File: src/rtl/request_unit_pkg.sv
// Shared types for the multi-core request unit: per-channel state, latched op type,
// and small decode helpers.
package request_unit_pkg;

  typedef enum logic [1:0] {
    StIdle    = 2'b00,
    StWaitGnt = 2'b01,
    StActive  = 2'b10
  } ch_state_e;

  typedef enum logic {
    OpRead  = 1'b0,
    OpWrite = 1'b1
  } op_e;

  // Wide enough for TIMEOUT up to 65535.
  localparam int unsigned CntW   = 16;
  localparam int unsigned StatsW = 32;

  function automatic logic accept_req(logic ihit, logic rd, logic wr, logic halt);
    return ihit & (rd | wr) & ~halt;
  endfunction

  // Read and write together resolve to a write.
  function automatic op_e op_from_req(logic wr);
    return wr ? OpWrite : OpRead;
  endfunction

endpackage

File: src/rtl/request_unit_mc_if.sv
// Per-channel request/response bundle between the cores and request_unit_mc.
// With REQUNIT_STATS_EN defined the bundle also carries stall_cnt.
interface request_unit_mc_if #(
  parameter int unsigned CHANNELS = 2
);
  import request_unit_pkg::*;

  logic [CHANNELS-1:0] MemRd;
  logic [CHANNELS-1:0] MemWr;
  logic [CHANNELS-1:0] ihit;
  logic [CHANNELS-1:0] dhit;
  logic [CHANNELS-1:0] halt;
  logic [CHANNELS-1:0] iREN;
  logic [CHANNELS-1:0] dREN;
  logic [CHANNELS-1:0] dWEN;
  logic [CHANNELS-1:0] err;

`ifdef REQUNIT_STATS_EN
  logic [CHANNELS-1:0][StatsW-1:0] stall_cnt;

  modport master (
    output MemRd, MemWr, ihit, dhit, halt,
    input  iREN, dREN, dWEN, err, stall_cnt
  );

  modport slave (
    input  MemRd, MemWr, ihit, dhit, halt,
    output iREN, dREN, dWEN, err, stall_cnt
  );
`else
  modport master (
    output MemRd, MemWr, ihit, dhit, halt,
    input  iREN, dREN, dWEN, err
  );

  modport slave (
    input  MemRd, MemWr, ihit, dhit, halt,
    output iREN, dREN, dWEN, err
  );
`endif

endinterface

File: src/rtl/request_unit_mc_rr_arbiter.sv
// Round-robin arbiter: grants the first requester after the last granted index
// when advance is high; pointer resets to 0.
module rr_arbiter #(
  parameter int unsigned N = 2
) (
  input  logic         CLK,
  input  logic         RST,
  input  logic [N-1:0] req,
  input  logic         advance,
  output logic [N-1:0] gnt
);

  localparam int unsigned PtrW = (N > 1) ? $clog2(N) : 1;

  logic [PtrW-1:0] ptr_q, ptr_d;
  logic [PtrW-1:0] sel;
  logic            found;

  // Search order ptr+1, ptr+2, ..., ptr so the last winner has lowest priority.
  always_comb begin
    gnt   = '0;
    ptr_d = ptr_q;
    found = 1'b0;
    sel   = '0;
    for (int unsigned k = 1; k <= N; k++) begin
      sel = PtrW'((32'(ptr_q) + k) % N);
      if (!found && req[sel]) begin
        found = 1'b1;
        if (advance) begin
          gnt[sel] = 1'b1;
          ptr_d    = sel;
        end
      end
    end
  end

  always_ff @(posedge CLK) begin
    if (RST) begin
      ptr_q <= '0;
    end else begin
      ptr_q <= ptr_d;
    end
  end

endmodule

File: src/rtl/request_unit_mc.sv
// Multi-channel request unit: one FSM per core sharing a single data port.
// Optional stall statistics are built when REQUNIT_STATS_EN is defined.
module request_unit_mc
  import request_unit_pkg::*;
#(
  parameter int unsigned CHANNELS = 2,
  parameter int unsigned TIMEOUT  = 255
) (
  input  logic              CLK,
  input  logic              RST,
  request_unit_mc_if.slave  bus
);

  logic [CHANNELS-1:0] active;
  logic [CHANNELS-1:0] waiting;
  logic [CHANNELS-1:0] gnt;
  logic                port_free;

  // The port frees up in the same cycle the owner sees dhit, enabling back-to-back grants.
  assign port_free = ~(|active) | (|(active & bus.dhit));

  rr_arbiter #(
    .N (CHANNELS)
  ) u_arb (
    .CLK     (CLK),
    .RST     (RST),
    .req     (waiting),
    .advance (port_free),
    .gnt     (gnt)
  );

  for (genvar g = 0; g < CHANNELS; g++) begin : g_ch
    ch_state_e       state_q, state_d;
    op_e             op_q, op_d;
    logic [CntW-1:0] cnt_q, cnt_d;
    logic            err_q, err_d;

    always_comb begin
      state_d = state_q;
      op_d    = op_q;
      cnt_d   = cnt_q;
      err_d   = err_q;
      unique case (state_q)
        StIdle: begin
          cnt_d = '0;
          if (accept_req(bus.ihit[g], bus.MemRd[g], bus.MemWr[g], bus.halt[g])) begin
            state_d = StWaitGnt;
            op_d    = op_from_req(bus.MemWr[g]);
          end
        end
        StWaitGnt: begin
          cnt_d = '0;
          if (gnt[g]) begin
            state_d = StActive;
          end
        end
        StActive: begin
          if (bus.dhit[g]) begin
            state_d = StIdle;
          end else if (cnt_q == CntW'(TIMEOUT - 1)) begin
            state_d = StIdle;
            err_d   = 1'b1;
          end else begin
            cnt_d = cnt_q + 1'b1;
          end
        end
        default: begin
          state_d = StIdle;
        end
      endcase
    end

    always_ff @(posedge CLK) begin
      if (RST) begin
        state_q <= StIdle;
        op_q    <= OpRead;
        cnt_q   <= '0;
        err_q   <= 1'b0;
      end else begin
        state_q <= state_d;
        op_q    <= op_d;
        cnt_q   <= cnt_d;
        err_q   <= err_d;
      end
    end

    assign active[g]  = (state_q == StActive);
    assign waiting[g] = (state_q == StWaitGnt);

    // Outputs are masked by RST so nothing is enabled while reset is held.
    assign bus.iREN[g] = ~RST & ~bus.halt[g] & (state_q == StIdle);
    assign bus.dREN[g] = ~RST & active[g] & (op_q == OpRead);
    assign bus.dWEN[g] = ~RST & active[g] & (op_q == OpWrite);
    assign bus.err[g]  = err_q;

`ifdef REQUNIT_STATS_EN
    logic [StatsW-1:0] stall_q, stall_d;

    always_comb begin
      stall_d = stall_q;
      if (waiting[g] && (stall_q != {StatsW{1'b1}})) begin
        stall_d = stall_q + 1'b1;
      end
    end

    always_ff @(posedge CLK) begin
      if (RST) begin
        stall_q <= '0;
      end else begin
        stall_q <= stall_d;
      end
    end

    assign bus.stall_cnt[g] = stall_q;
`endif
  end

endmodule

File: src/flat_wrapper.sv
// flat-port wrapper written by rule: the top's interface ports become plain ports
module request_unit_mc_flat import request_unit_pkg::*;
#(
  parameter int unsigned CHANNELS = 2,
  parameter int unsigned TIMEOUT  = 255
)
  (CLK, RST, bus_MemRd, bus_MemWr, bus_ihit, bus_dhit, bus_halt, bus_iREN, bus_dREN, bus_dWEN, bus_err);
  request_unit_mc_if #(.CHANNELS(CHANNELS)) bus_i ();
  input  logic CLK;
  input  logic RST;
  input wire logic [$bits(bus_i.MemRd)-1:0] bus_MemRd;
  input wire logic [$bits(bus_i.MemWr)-1:0] bus_MemWr;
  input wire logic [$bits(bus_i.ihit)-1:0] bus_ihit;
  input wire logic [$bits(bus_i.dhit)-1:0] bus_dhit;
  input wire logic [$bits(bus_i.halt)-1:0] bus_halt;
  output wire logic [$bits(bus_i.iREN)-1:0] bus_iREN;
  output wire logic [$bits(bus_i.dREN)-1:0] bus_dREN;
  output wire logic [$bits(bus_i.dWEN)-1:0] bus_dWEN;
  output wire logic [$bits(bus_i.err)-1:0] bus_err;
  assign bus_i.MemRd = bus_MemRd;
  assign bus_i.MemWr = bus_MemWr;
  assign bus_i.ihit = bus_ihit;
  assign bus_i.dhit = bus_dhit;
  assign bus_i.halt = bus_halt;
  assign bus_iREN = bus_i.iREN;
  assign bus_dREN = bus_i.dREN;
  assign bus_dWEN = bus_i.dWEN;
  assign bus_err = bus_i.err;
  request_unit_mc #(.CHANNELS(CHANNELS), .TIMEOUT(TIMEOUT)) u_core (.CLK(CLK), .RST(RST), .bus(bus_i));
endmodule
File: config.mk
export PLATFORM = asap7
export DESIGN_NAME = request_unit_mc_flat
export DESIGN_NICKNAME = d
export VERILOG_FILES = /design/src/rtl/request_unit_pkg.sv /design/src/rtl/request_unit_mc_if.sv /design/src/rtl/request_unit_mc_rr_arbiter.sv /design/src/rtl/request_unit_mc.sv /design/src/flat_wrapper.sv
export SDC_FILE = /design/constraint.sdc
export NUM_CORES = 1
export LEC_CHECK = 0
export BUFFER_PORTS_ARGS = -buffer_cell BUFx2_ASAP7_75t_R
export CAP_MARGIN = 40
export CORE_UTILIZATION = 45
export CORNER = BC
export CTS_BUF_LIST = BUFx8_ASAP7_75t_R
export DETAILED_ROUTE_END_ITERATION = 16
export PLACE_DENSITY = 0.7
export SLEW_MARGIN = 20
export SYNTH_ARGS = -nofsm -noshare
export SYNTH_HDL_FRONTEND = slang
export SYNTH_SLANG_ARGS = --single-unit
File: constraint.sdc
# times in ps, capacitances in fF
create_clock -name CLK -period 590 [get_ports CLK]
set_input_delay 59 -clock CLK [delete_from_list [all_inputs] [get_ports CLK]]
set_output_delay 59 -clock CLK [all_outputs]
set_load 1 [all_outputs]
==> impl_metrics.env <==
export IMPL_startpoint="u_core.g_ch[1].state_q[1]"
export IMPL_max_cap_viol_count=0
export IMPL_syn_nets=235
export IMPL_synth_cell_types=34
export IMPL_r2r_start="u_core.g_ch[1].state_q[0]"
export IMPL_hold_class="in -> reg"
export IMPL_most_common_layout_cells="41 x DFFHQNx1, 28 x AND3x1, 22 x NAND2x1, 19 x BUFx2, 16 x INVx1"
export IMPL_crit_fanout=18
export IMPL_first_pass_iters=2
export IMPL_clkTransAtPathRegs_ps=14
export IMPL_finalSetupViolations=0
export IMPL_grt_ovfl_total=0
export IMPL_drt_iter0_drc=39
export IMPL_timing_fmax_ghz=4.03
export IMPL_startpoint_type="flop"
export IMPL_nNetsFinal=250
export IMPL_powerDensity_nw_per_um2=6170
export IMPL_drive_gt1_frac=0.289
export IMPL_final_core_util=0.521
export IMPL_dr_wl_m3_um=207
export IMPL_io_pins=20
export IMPL_final_max_slew_viol_count=0
export IMPL_layout_commonest_cell="DFFHQNx1"
export IMPL_start_util=0.470
export IMPL_gp_congestion=0.550
export IMPL_syn_inst=223
export IMPL_postCtsSetupRepairBufs=0
export IMPL_via_count=2010
export IMPL_insertion_delay_ps=37
export IMPL_p_leak_nw=19.9
export IMPL_period_share=0.421
export IMPL_crit_path_top_delay_cell="DFFHQNx1"
export IMPL_syn2layout_area_growth_pct=10.8
export IMPL_root_buffer="BUFx8"
export IMPL_placementRows=29
export IMPL_dieArea_um2=102
export IMPL_ys_warn_count=1
export IMPL_hold_violations=0
export IMPL_post_route_min_period_ps=248
export IMPL_routed_via_density=6.77
export IMPL_cts_made_buffers=5
export IMPL_fp_dieW_um=10.1
export IMPL_outcome="complete, no violations"
export IMPL_top_layer_used="M5"
export IMPL_hold_start="RST"
export IMPL_path_cells="NOR2x1 -> AND3x1 -> BUFx2"
export IMPL_fillers=346
export IMPL_criticalPathCategory="reg -> out"
export IMPL_vdd_drop_max_mv=1.86
export IMPL_syn_area_per_cell_um2=0.133
export IMPL_crit_path_end_kind="primary output"
export IMPL_cp_slowest_stage_delay_ps=56
export IMPL_cts_tree="built"
export IMPL_die_h_um=10.1
export IMPL_synth_seq_area_share=0.404
export IMPL_io_buffers=19
export IMPL_wl_m4_um=38
export IMPL_grt_pass1_vias=1868
export IMPL_wl_per_cell_um=1.52
export IMPL_netlist_area_um2=29.6
export IMPL_grt_pass1_wl_um=783
export IMPL_max_slew_margin=0.683
export IMPL_tightest_slew_ps=101
export IMPL_wl_m2_um=194
export IMPL_postRouteAntennaNets=0
export IMPL_fin_skew_ps=2.58
export IMPL_grt_start_max_net_pins=19
export IMPL_htree_levels=2
export IMPL_dp_final_hpwl_um=338
export IMPL_tns_ps=0
export IMPL_required_ps=531
export IMPL_drc=0
export IMPL_postCtsHoldBufs=0
export IMPL_totalWireLength_um=452
export IMPL_diodes=0
export IMPL_cts_buffer_depth=2
export IMPL_ys_seq_elements=41
export IMPL_grt_usage=0.0582
export IMPL_ctsResizeCount=0
export IMPL_cts_sinks=41
export IMPL_cp_arrival_ps=189
export IMPL_rsz0062_at_grt="false"
export IMPL_core_um2=63.0
[where the power goes]
part | switching, mW | leakage [nW] | internal (mW) | total, mW
sequential | 0.00179 | 6.76 | 0.106 | 0.108
clock | 0.0365 | 0.978 | 0.0472 | 0.0837
combinational | 0.00585 | 12.2 | 0.00497 | 0.0108
total | 0.0441 | 19.9 | 0.158 | 0.203
[sequential cells by signal (all words and copies together) (netlist names)]
name / flops
u_core.g_ch.op_q: 2
u_core.u_arb.ptr_q: 1
u_core.g_ch.state_q: 4
u_core.g_ch.err_q: 2
u_core.g_ch.cnt_q: 32
[cell families after synthesis]
logic type | share of synthesized area
and+or+nand+nor | 0.383
AOI/OAI and AO/OA | 0.0985
buffers and inverters | 0.0606
xor gates and xnor gates | 0.0542
DFF | 0.404
[cells in the mapped netlist, drive strengths merged]
| cell | number | area share |
|---|---|---|
| OA21 | 2 | 0.0069 |
| AND5 | 4 | 0.016 |
| NAND2 | 22 | 0.065 |
| OR5 | 6 | 0.024 |
| OR2 | 5 | 0.016 |
| NOR2 | 7 | 0.021 |
| AND2 | 11 | 0.036 |
| DFFHQN | 41 | 0.40 |
| NOR3 | 1 | 0.0054 |
| AO33 | 1 | 0.0049 |
| OR4 | 15 | 0.054 |
| OR3 | 15 | 0.046 |
| OAI21 | 9 | 0.035 |
| AOI21 | 3 | 0.012 |
| XOR2 | 10 | 0.054 |
| AO32 | 1 | 0.0039 |
| AND3 | 30 | 0.090 |
| AOI22 | 1 | 0.0049 |
| INV | 16 | 0.026 |
| AO21 | 5 | 0.015 |
| BUF | 11 | 0.035 |
| OA211 | 4 | 0.016 |
| AND4 | 3 | 0.010 |
[area by class of cell]
class | count | area (um2) | share of cell area
multi-input cells | 155 | 15.9 | 0.483
flip-flops and latches | 41 | 12.0 | 0.364
well taps | 58 | 1.69 | 0.0515
repair buffers | 19 | 1.39 | 0.0422
clock buffers | 6 | 1.05 | 0.0320
inverters | 16 | 0.758 | 0.0231
clock inverters | 2 | 0.117 | 0.00355
[path summary, 6_finish.rpt]
check                                            endpoint  slack (ps)  cells past startpoint
worst min register to register    u_core.g_ch[1].cnt_q[6]          46                      2
worst max-delay path                          bus_dREN[1]         342                      3
worst min-delay path            u_core.g_ch[0].state_q[0]          34                      2
worst max register to register   u_core.g_ch[1].cnt_q[14]         367                      5
[through the flow]
step	worst slack [ps]	hold WS [ps]	std cells	instance area, um2	total power [mW]
floorplan	379	44.6	223	29.6	0.119
global placement	358	45.9	289	31.7	0.122
detailed placement	358	45.9	289	31.7	0.122
CTS	345	34.8	297	32.8	0.204
global route	337	34.9	297	32.8	0.207
finish	342	34.3	297	32.8	0.203
[layer usage]
metal,track usage,vias to the layer above
M4,0.0207,13
M2,0.143,1077
M5,0.0156,0
M3,0.106,101
M7,0,-
M6,0,0
M1,-,819
[worst max-delay path, delay by kind of cell, from the launching register on]
kind	cells	cell delay (ps)
DFF	1	56
and+or+nand+nor	2	77
buffers and inverters	1	14
(Power assumes the default switching activity.)
